## config.mk

```make
export PLATFORM = asap7
export DESIGN_NAME = out_port_bank
export DESIGN_NICKNAME = d
export VERILOG_FILES = /design/src/rtl/out_port_bank.sv
export SDC_FILE = /design/constraint.sdc
export NUM_CORES = 1
export LEC_CHECK = 0
export BUFFER_PORTS_ARGS = -buffer_cell BUFx2_ASAP7_75t_R
export CAP_MARGIN = 20
export CORE_MARGIN = 2.5
export CORE_UTILIZATION = 50
export CORNER = WC
export DETAILED_ROUTE_END_ITERATION = 10
export HOLD_SLACK_MARGIN = 10.0
export PLACE_DENSITY = 0.72
export SYNTH_ARGS = -nofsm -noshare
export SYNTH_HDL_FRONTEND = slang
export SYNTH_SLANG_ARGS = --single-unit
```

## constraint.sdc

```tcl
# times in ps, capacitances in fF
create_clock -name clk -period 630 [get_ports clk]
set_clock_uncertainty 15 [all_clocks]
set_input_delay 189 -clock clk [delete_from_list [all_inputs] [get_ports clk]]
set_output_delay 189 -clock clk [all_outputs]
set_load 1 [all_outputs]
```

## src/rtl/out_port_bank.sv

```systemverilog
// rtl/out_port_bank.sv - bank of latched output registers with a write-journal FIFO stream
`timescale 1ns/1ps
module out_port_bank #(
  parameter int DATA_WIDTH   = 8,
  parameter int NUM_CHANNELS = 4,
  parameter int CH_W         = (NUM_CHANNELS > 1) ? $clog2(NUM_CHANNELS) : 1,
  parameter int FIFO_DEPTH   = 4
) (
  input  logic                               clk,
  input  logic                               reset,
  input  logic                               load_o,
  input  logic [CH_W-1:0]                    chan_sel,
  input  logic [DATA_WIDTH-1:0]              data_in,
  output logic [NUM_CHANNELS*DATA_WIDTH-1:0] out_vals,
  output logic                               stream_valid,
  input  logic                               stream_ready,
  output logic [DATA_WIDTH-1:0]              stream_data,
  output logic [CH_W-1:0]                    stream_chan,
  output logic                               fifo_full,
  output logic                               overflow,
  input  logic                               clear_flags
);

  localparam int PTR_W = $clog2(FIFO_DEPTH);
  localparam int CNT_W = $clog2(FIFO_DEPTH + 1);
  localparam int ENT_W = CH_W + DATA_WIDTH;
  localparam logic [CH_W:0]    NUM_CH_C = (CH_W + 1)'(NUM_CHANNELS);
  localparam logic [CNT_W-1:0] DEPTH_C  = CNT_W'(FIFO_DEPTH);

  logic [DATA_WIDTH-1:0] ch_reg [NUM_CHANNELS];
  logic [ENT_W-1:0]      mem    [FIFO_DEPTH];
  logic [PTR_W-1:0]      wr_ptr;
  logic [PTR_W-1:0]      rd_ptr;
  logic [CNT_W-1:0]      count;
  logic                  legal;
  logic                  push;
  logic                  pop;
  logic                  drop;

  // Out-of-range channel numbers are ignored entirely, not aliased onto a real channel.
  assign legal        = load_o && ({1'b0, chan_sel} < NUM_CH_C);
  assign fifo_full    = (count == DEPTH_C);
  assign stream_valid = (count != '0);
  assign pop          = stream_valid && stream_ready;
  // A pop in the same cycle frees the slot, so a full FIFO can still accept the record.
  assign push         = legal && (!fifo_full || pop);
  assign drop         = legal && fifo_full && !pop;

  // Head is read from registered storage via a registered pointer, so ready never reaches it.
  assign {stream_chan, stream_data} = mem[rd_ptr];

  for (genvar g = 0; g < NUM_CHANNELS; g++) begin : g_out
    assign out_vals[g*DATA_WIDTH +: DATA_WIDTH] = ch_reg[g];
  end

  // Channel registers: the selected channel latches the bus value on a legal write.
  always_ff @(posedge clk or posedge reset) begin
    if (reset) begin
      for (int i = 0; i < NUM_CHANNELS; i++) ch_reg[i] <= '0;
    end else if (legal) begin
      for (int i = 0; i < NUM_CHANNELS; i++) begin
        if (chan_sel == CH_W'(i)) ch_reg[i] <= data_in;
      end
    end
  end

  // Journal storage: contents are only meaningful between rd_ptr and wr_ptr, so no reset.
  always_ff @(posedge clk) begin
    if (push) mem[wr_ptr] <= {chan_sel, data_in};
  end

  // Journal pointers and occupancy; pointers wrap naturally at the power-of-two depth.
  always_ff @(posedge clk or posedge reset) begin
    if (reset) begin
      wr_ptr <= '0;
      rd_ptr <= '0;
      count  <= '0;
    end else begin
      if (push) wr_ptr <= wr_ptr + PTR_W'(1);
      if (pop)  rd_ptr <= rd_ptr + PTR_W'(1);
      case ({push, pop})
        2'b10:   count <= count + CNT_W'(1);
        2'b01:   count <= count - CNT_W'(1);
        default: count <= count;
      endcase
    end
  end

  // Sticky overflow: a dropped record takes priority over a clear in the same cycle.
  always_ff @(posedge clk or posedge reset) begin
    if (reset)            overflow <= 1'b0;
    else if (drop)        overflow <= 1'b1;
    else if (clear_flags) overflow <= 1'b0;
  end

endmodule
```

=== Word level (Yosys, flattened, before mapping) ===
Memory sizes are Yosys's and may differ from the RTL's.
Index checks and enable logic that the tools add are counted.

* Memories: 1
* Flip-flop bits (word level): 40
* Memory bits (writable): 40
* Word-level logic and storage cells: 39

{| class="wikitable"
|+ Memory list
! memory !! depth !! width !! rd ports !! clocked after Yosys merged registers in !! write ports !! RTL line !! RTL
|-
| mem || 4 || 10 || 1 || 0 || 1 || 31 || <nowiki>logic [ENT_W-1:0] mem [FIFO_DEPTH];</nowiki>
|}

* $add $sub $neg: 4
* Reduce and logical (&&, ||, !) cells: 15
* Eq/ne operators: 6
* Muxes and demuxes: 5

{| class="wikitable"
|+ Operators by type and width
! kind !! number
|-
| $reduce_and A2 Y1 || 4
|-
| $eq A2 B2 Y1 const B || 3
|-
| $pmux W3 S2 || 1
|-
| $add A2 B1 Y2 const B || 2
|-
| $eq A2 B1 Y1 const B || 2
|-
| $logic_and A1 B1 Y1 || 4
|-
| $mux W1 || 4
|-
| $reduce_bool A2 Y1 || 2
|-
| $add A3 B1 Y3 const B || 1
|-
| $eq A3 B3 Y1 const B || 1
|-
| $reduce_bool A3 Y1 || 1
|-
| $sub A3 B1 Y3 const B || 1
|-
| $logic_not A1 Y1 || 2
|-
| $logic_not A2 Y1 || 1
|-
| $logic_or A1 B1 Y1 || 1
|}

=== Longest topological paths before layout ===
Gate-level depths: netlist (run 1).

* Word-level depth: 6
* Mapped depth: 8

=== Least setup slack after synthesis (run 1) ===
OpenSTA, ideal clock, no wires.

* Path kind: reg2out
* Start point: register rd_ptr[0]
* End point: output stream_data[2]
* Slack: 136.0 ps
* Stages on the path, launching flop included: 5
* Arrival time: 290.0 ps
* Required time: 426.0 ps
* Path through: DFFASRHQNx1 BUFx2 BUFx2 OA211x2 AO21x1

* Cells in the longest elaborated chain, start to end: 1

{| class="wikitable"
|+ Ends and longest elaborated chain
! item !! RTL line !! RTL
|-
| from (decl) || 33 || <nowiki>logic [PTR_W-1:0] rd_ptr;</nowiki>
|-
| from (signal assigned) || 80 || <nowiki>if (pop) rd_ptr <= rd_ptr + PTR_W'(1);</nowiki>
|-
| $mem_v2 Z4 W10 || - ||
|-
| to (decl) || 17 || <nowiki>output logic [DATA_WIDTH-1:0] stream_data,</nowiki>
|}

Every way passes these cells.

=== Worst setup path after layout (run 1) ===
* Start point: register rd_ptr[0]
* End point: output stream_data[3]

The elaborated chain is that of the path after synthesis.

==> results of run 1 <==
## report_power, final
part           internal [mW]  switching [mW]  total [mW]  leakage (nW)
combinational          0.126           0.102       0.228           333
clock                 0.0190          0.0375      0.0565          15.6
sequential             0.184          0.0302       0.214           235
total                  0.329           0.170       0.499           584
## cells in the final DEF (no fill, tap or decap)
cell	n
AND2x2	1
AND2x4	1
AND3x1	6
AND4x2	1
AO211x2	2
AO21x1	20
AO32x1	2
AOI211x1	1
AOI21x1	3
AOI221x1	1
BUFx2	75
BUFx3	1
BUFx4f	1
BUFx5	1
DFFASRHQNx1	40
DFFHQNx1	40
INVx1	59
INVx2	2
INVx3	1
INVx8	1
NAND2x1	73
NAND2x2	2
NAND3x1	1
NOR2x1	3
NOR2x2	1
OA211x2	10
OA21x2	80
OAI21x1	3
OR2x2	2
OR3x1	17
TIEHIx1	40
XNOR2x2	3
XOR2x2	2
## area by class of cell
type	instances	area share, %
flip-flops and latches	80	42.6
multi-input cells	235	37.2
repair buffers	64	7.51
inverters	61	4.45
well taps	76	3.52
tie cells	40	2.78
clock buffers	14	1.69
clock inverters	2	0.185
## Yosys cell counts, drive strengths merged
master and n:
OA21 80, NAND2 75, INV 61, DFFASRHQN 40, DFFHQN 40, BUF 29, AO21 20, OR3 17
OA211 10, AND3 6, NOR2 4, AOI21 3, OAI21 3, XNOR2 3, AND2 2, AO211 2
AO32 2, OR2 2, XOR2 2, AND4 1, AOI211 1, AOI221 1, NAND3 1, TIEHI 1
## worst register-to-register path: stages (launching register included)
cell and delay, ps:
DFFASRHQNx1 146, AND2x4 61, AO21x1 135, OA21x2 73
## cells by family (layout without fill, tap and decap cells)
family	Yosys count	after routing	share of synthesized area, %
buffers and inverters	90	141	10.8
AO/OA/AOI/OAI	122	122	22.8
XOR/XNOR	5	5	1.42
flip-flops	80	80	47.5
AND/OR/NAND/NOR	108	108	17.3
other	1	40	0.0775
## sequential cells by signal, indices dropped and copies added, names as in the netlist
name / count
mem: 40
rd_ptr: 2
count: 3
wr_ptr: 2
overflow: 1
out_vals: 32
## worst max-delay path by stage
stage / endpoint / cells after the start
floorplan: stream_data[2] / 4
global placement: stream_chan[1] / 5
detailed placement: stream_chan[1] / 5
CTS: stream_data[4] / 5
global route: stream_data[7] / 5
finish: stream_data[3] / 5
## routing by layer
metal  up-vias  part of all wire, %
M6           0                    0
M7           -                    0
M1        1427                    -
M3         199                   47
M5           0                  3.8
M2        2061                   39
M4          48                  9.6
## through the flow
| step | cells | utilization [%] | power, mW | area [um2] |
|---|---|---|---|---|
| after floorplan | 445 | - | 0.408 | 58.1 |
| after global placement | 556 | 56.8 | 0.445 | 61.7 |
| after detailed placement | 556 | 56.8 | 0.448 | 61.7 |
| after CTS | 572 | 57.9 | 0.502 | 62.9 |
| after global routing | 572 | 58.0 | 0.521 | 62.9 |
| final | 572 | 58.0 | 0.499 | 62.9 |
## timing repair
| item | 4_1_cts | 5_1_grt |
|---|---|---|
| cloned | 0 | 0 |
| resized for setup | 1 | 4 |
| hold endpoints to repair | 0 | 0 |
| endpoints found under the setup margin | 6 | 10 |
==> impl_metrics.ini, run 1 <==
[place]
dp_hpwl_um = 808
dp_worst_setup_slack_ps = 95.9
io_buffers = 59
place.gp.congestion = 0.544

[power]
p_leak_nw = 584
ir_worst_vdd_mv = 4.04
power_density_nw_per_um2 = 7930

[final_layout]
final_nets = 506
multiInputGateArea_um2 = 23.4
diodes = 0
seqCellArea_um2 = 26.8
num-fill-cells = 648
drive_gt1_share_pct = 37.7
synthToLayoutAreaGrowth_pct = 11.5

[routing]
m4WireLength_um = 109
via_per_inst = 6.53
ant_nets = 0
drt_iter0_markers = 102
drtPass1Iterations = 4
dr_total_vias = 3735
wl_um = 1130
drcViolationCount = 0
wl_m2_um = 445
routed-wl-m3_um = 533
wire_per_inst_um = 1.98

[setup_path]
critPathArrivalTime_ps = 404
critical_path.cell_chain = BUFx5 -> NAND2x1 -> OA211x2 -> AO21x1 -> BUFx2
worst_path_max_delay_cell = DFFASRHQNx1
r2r_end = mem[0][4]
critical-path-max-stage-delay_ps = 101
path_buf_inv = 2
end_kind = primary output
regToRegSetupSlack_ps = 175
r2r_cells = 3
cp_top_family = flip-flops
cp.required_ps = 426
reg2reg_from = count[1]
timing.critical_path.from = rd_ptr[0]
critPathMaxFanout = 23
worst-setup-path-type = reg2out
crit_path_start_kind = register

[grt]
track_usage_pct = 5.60
gr-total-overflow = 0
grtUsagem2_pct = 12.7
use_m4_pct = 2.05
grt_use_m3_pct = 10.7
first_global_vias = 3314
grt_pass1_wl_um = 1760
busiest_layer = M2
grt_start_max_net_pins = 41

[floorplanning]
row_count = 38
initial_core_util_pct = 52.0
io_pins = 60
core_um2 = 109
die_w_um = 15.6
die_area_um2 = 244
die_h_um = 15.6

[run]
max_cap_violations = 0

[timing]
fin_ws_ps = 21.7
timing.setup.tns_ps = 0
rsz0062_at_grt = false
fmax_mhz = 1640
hold_ws_ps = 67.1
maxSlewHeadroom_pct = 13.2
timing.final.crit_share_pct = 96.6
finalCriticalPeriod_ps = 608
maxSlewViolCount = 0
worst_pin_slew_ps = 278
setup_viol = 0
hold_viol = 0

[cts]
postCtsHoldBufs = 0
postCtsSetupBuffers = 0
clock_latency_ps = 99
cts_sinks = 80
cts_max_level = 3
cts_root_buf = BUFx2
ctsLongestPathBuffers = 2
cts_made_buffers = 9
cts_tree = done
cts.clk_slew.worst_paths_ps = 56

[worst_hold_path]
hold_path.class = reg2reg
hold_path_depth = 1
hold_end = mem[1][9]
min_from = mem[1][9]

[synthesis]
synth_area_per_cell_um2 = 0.139
synth-seq-cells = 80
syn-instance-count = 406
synth_cell_type_count = 32
synth_top_area_share_pct = 26.9
synth_area_um2 = 56.4
netlist_top_cells_area = DFFASRHQNx1 (27%), DFFHQNx1 (21%), OA21x2 (14%), NAND2x1 (11%), INVx1 (4.6%)
synth-seq-area-share_pct = 47.5
yosysTopAreaCell = DFFASRHQNx1
yosysWarningCount = 1

[run_status]
run_status = complete, no violations
(Power assumes the default switching activity.)
==> inputs of run 2 (changes only) <==
Settings changed: ABC_CLOCK_PERIOD_IN_PS set to 700.
Clock period 630 ps to 700 ps, I/O delays scaled along.
==> impl_metrics.ini, run 2 (same netlist as run 1, synthesis figures left out) <==
[routing]
wire_per_inst_um = 1.95
dr_total_vias = 3630
ant_nets = 0
m4WireLength_um = 104
wl_um = 1120
drcViolationCount = 0
drtPass1Iterations = 3
via_per_inst = 6.35
routed-wl-m3_um = 529
drt_iter0_markers = 103
wl_m2_um = 439

[floorplanning]
row_count = 38
initial_core_util_pct = 52.0
die_w_um = 15.6
core_um2 = 109
io_pins = 60
die_h_um = 15.6
die_area_um2 = 244

[timing]
finalCriticalPeriod_ps = 669
worst_pin_slew_ps = 264
timing.setup.tns_ps = 0
fmax_mhz = 1500
setup_viol = 0
timing.final.crit_share_pct = 95.5
maxSlewHeadroom_pct = 17.4
rsz0062_at_grt = false
hold_viol = 0
maxSlewViolCount = 0

[final_layout]
final_cell_mix = OA21x2 (80), BUFx2 (74), NAND2x1 (73)
final_common_cell = OA21x2
diodes = 0
drive_gt1_share_pct = 37.7
multiInputGateArea_um2 = 23.4
num-fill-cells = 609
seqCellArea_um2 = 26.8
final_nets = 506
synthToLayoutAreaGrowth_pct = 12.1
fin_util_pct = 58.3
regMostFlops = mem
largest_reg_flops = 40

[setup_path]
critPathMaxFanout = 10
worst-setup-path-type = reg2out
critical-path-max-stage-delay_ps = 131
critical_path.cell_chain = INVx1 -> OA211x2 -> AO21x1 -> BUFx2
cp.required_ps = 475
worst_path_max_delay_cell = DFFASRHQNx1
crit_path_start_kind = register
critPathArrivalTime_ps = 444
end_kind = primary output

[power]
swShare_pct = 33.9
p_leak_nw = 592
p_switching_uw = 156
ir_worst_vdd_mv = 3.81
power_uw = 460
p_seq_share_pct = 42.0
power_density_nw_per_um2 = 7270
intPower_uw = 304
combinationalPowerShare_pct = 44.4
clock_power_share_pct = 13.6

[grt]
grt_use_m3_pct = 10.6
first_global_vias = 3311
grt_pass1_wl_um = 1760
grt_start_max_net_pins = 40
gr-total-overflow = 0
busiest_layer = M2
grtUsagem2_pct = 12.6
track_usage_pct = 5.57
use_m4_pct = 1.92

[cts]
cts_made_buffers = 9
cts_root_buf = BUFx2
cts_tree = done
clock_latency_ps = 100
postCtsHoldBufs = 0
ctsLongestPathBuffers = 2
cts_max_level = 3
cts.clk_slew.worst_paths_ps = 61
cts_sinks = 80

[place]
place.gp.congestion = 0.549
dp_hpwl_um = 809
io_buffers = 59

[worst_hold_path]
hold_path.class = reg2reg

[run_status]
run_status = complete, no violations

[run]
max_cap_violations = 0
run 2: cell count changes in the layout (fill, tap and decap cells not counted), sizes merged:
cell,before,now
BUF,78,76
INV,63,65
run 2: path summary, 6_finish.rpt:
path	startpoint	slack (ps)	depth (start not counted)	end
setup reg to reg	count[1]	246	3	mem[0][6]
hold reg to reg	mem[1][9]	66	1	mem[1][9]
hold / removal	mem[1][9]	66	1	mem[1][9]
max in group asynchronous	reset	385	3	wr_ptr[1]
min in group asynchronous	reset	134	2	out_vals[28]
setup / recovery	rd_ptr[1]	31	4	stream_chan[1]
run 2: timing repair:
item                                    CTS  global route
endpoints found under the setup margin    0             2
resized for setup                         0             1
setup buffers                             0             1
run 2: through the flow:
| step | hold WS, ps | area [um2] | cells | worst slack (ps) |
|---|---|---|---|---|
| after global routing | 67.8 | 63.3 | 572 | 4.18 |
| after CTS | 66.0 | 63.2 | 571 | 1.73 |
| after detailed placement | 67.1 | 61.6 | 555 | 124 |
| after global placement | 66.3 | 61.6 | 555 | 134 |
| final | 66.1 | 63.3 | 572 | 31.3 |
| after floorplan | 58.8 | 58.1 | 445 | 185 |
run 2: worst max-delay path: cells and delay by family, from the launching register on:
kind | cells | cell delay, ps
compound gates | 2 | 115
buf+inv | 2 | 98
flops | 1 | 131
run 2: per-layer routing:
metal / vias to the layer above / share of wire [%]
M1: 1427 / -
M2: 1967 / 39
M3: 185 / 47
M4: 51 / 9.3
M5: 0 / 3.9
M6: 0 / 0
M7: - / 0
run 2: final cells by class:
cell class / count / share of cell area [%]
sequential: 80 / 42.4
tap: 76 / 3.50
timing repair buffer: 64 / 7.42
multi-input combinational: 235 / 37.1
clock inverter: 4 / 0.484
inverter: 61 / 4.40
clock buffer: 12 / 1.96
tie: 40 / 2.77
run 2: power groups by stage:
| stage | clock network (mW) | logic, mW | registers (mW) |
|---|---|---|---|
| after global placement | 0 | 0.203 | 0.198 |
| after detailed placement | 0 | 0.204 | 0.198 |
| after CTS | 0.0630 | 0.205 | 0.194 |
| after global routing | 0.0666 | 0.217 | 0.196 |
| after floorplan | 0 | 0.176 | 0.191 |
| final | 0.0624 | 0.204 | 0.193 |
==> inputs of run 3 (changes only) <==
Settings changed: ABC_CLOCK_PERIOD_IN_PS 700 to 656, CORE_MARGIN 2.5 to not set.
Clock period 700 ps to 656 ps, I/O delays scaled along.
==> impl_metrics.ini, run 3 (same netlist as run 1, synthesis figures left out) <==
[grt]
gr-total-overflow = 0
grt_pass1_wl_um = 1640
track_usage_pct = 7.86
grt_start_max_net_pins = 37
first_global_vias = 3348

[routing]
dr_total_vias = 3654
wl_um = 1010
wl_m2_um = 404
routed-wl-m3_um = 496
drt_iter0_markers = 70
drtPass1Iterations = 3
drcViolationCount = 0
wire_per_inst_um = 1.75
top_layer_used = M5
via_per_inst = 6.35
m4WireLength_um = 64
ant_nets = 0

[place]
placed_cells = 559
dp_hpwl_um = 696
io_buffers = 59
place.gp.congestion = 0.542

[cts]
cts_made_buffers = 9
clock_latency_ps = 99
cts_tree = done
cts_root_buf = BUFx2
cts.clk_slew.worst_paths_ps = 58
ctsLongestPathBuffers = 2
postCtsHoldBufs = 0
postCtsSetupBuffers = 0
cts_sinks = 80
cts_max_level = 3

[power]
p_switching_uw = 165
ir_worst_vdd_mv = 3.26
p_seq_share_pct = 41.9
clock_power_share_pct = 14.4
combinationalPowerShare_pct = 43.7
p_leak_nw = 597
intPower_uw = 330
power_density_nw_per_um2 = 7790
swShare_pct = 33.3

[final_layout]
largest_reg_flops = 40
final_nets = 507
drive_gt1_share_pct = 38.0
final_common_cell = OA21x2
regMostFlops = mem
layout.cells.non_filler = 575
final_cell_mix = OA21x2 (80), BUFx2 (74), NAND2x1 (73)
diodes = 0
synthToLayoutAreaGrowth_pct = 12.6

[setup_path]
regToRegSetupSlack_ps = 183
cp.required_ps = 444
worst-setup-path-type = reg2out
cp_common_cell = BUFx2
critPathMaxFanout = 17
end_kind = primary output
crit_path_start_kind = register
critical-path-max-stage-delay_ps = 98
worst_path_max_delay_cell = DFFASRHQNx1
critPathArrivalTime_ps = 424
critical_path.cell_chain = BUFx2 -> NAND2x1 -> OA211x2 -> AO21x1 -> BUFx2

[floorplanning]
initial_core_util_pct = 50.6
io_pins = 60
core_um2 = 111
die_w_um = 12.6
row_count = 39
die_h_um = 12.6
die_area_um2 = 159

[timing]
setup_viol = 0
timing.setup.tns_ps = 0
maxSlewViolCount = 0
timing.final.crit_share_pct = 96.9
rsz0062_at_grt = false
finalCriticalPeriod_ps = 636
maxSlewHeadroom_pct = 18.4
fmax_mhz = 1570
worst_pin_slew_ps = 261
hold_viol = 0

[run]
max_cap_violations = 0

[run_status]
run_status = complete, no violations

[worst_hold_path]
hold_path.class = reg2reg
## run 3: per-layer routing
layer | GRT usage, % | up-vias
M1 | - | 1429
M2 | 18.5 | 1995
M3 | 14.9 | 183
M4 | 1.95 | 47
M5 | 3.31 | 0
M6 | 0 | 0
M7 | 0 | -
## run 3: power groups by stage
stage | logic [mW] | clock network (mW) | registers (mW)
floorplan | 0.188 | 0 | 0.204
global placement | 0.213 | 0 | 0.211
detailed placement | 0.216 | 0 | 0.212
CTS | 0.217 | 0.0722 | 0.207
global route | 0.228 | 0.0758 | 0.210
finish | 0.216 | 0.0714 | 0.207
## run 3: stage by stage
step	utilization, %	setup WS (ps)	area (um2)	hold slack (ps)	power, mW
6_report	57.0	20.2	63.6	62.1	0.495
5_1_grt	57.0	0.527	63.6	66.9	0.514
4_1_cts	57.0	4.40	63.5	61.9	0.496
3_5_place_dp	55.5	117	61.8	62.0	0.428
3_3_place_gp	55.5	120	61.8	62.2	0.425
2_1_floorplan	-	154	58.1	58.8	0.392
## run 3: worst paths after layout
check	endpoint	cells after the start	startpoint
setup / recovery	stream_data[2]	5	rd_ptr[0]
hold / removal	mem[1][9]	1	mem[1][9]
setup reg to reg	mem[2][2]	3	wr_ptr[1]
hold reg to reg	mem[1][9]	1	mem[1][9]
max in group asynchronous	rd_ptr[1]	3	reset
min in group asynchronous	out_vals[28]	2	reset
## run 3: what timing repair did
action,in CTS,in global routing
gates resized for setup,0,2
endpoints found under the setup margin,0,7
hold endpoints to repair,0,0
## run 3: critical path: cells and delay by family (launching register included)
family	cells	cell delay (ps)
compound gates	2	91
buf+inv	2	108
flops	1	98
simple gates	1	25
## run 3: cell type report
class,count,area [um2]
fillers,600,47.9
flip-flops and latches,80,26.8
multi-input cells,235,23.4
repair buffers,65,4.75
inverters,61,2.80
well taps,78,2.27
tie cells,40,1.75
clock buffers,13,1.49
clock inverters,3,0.233
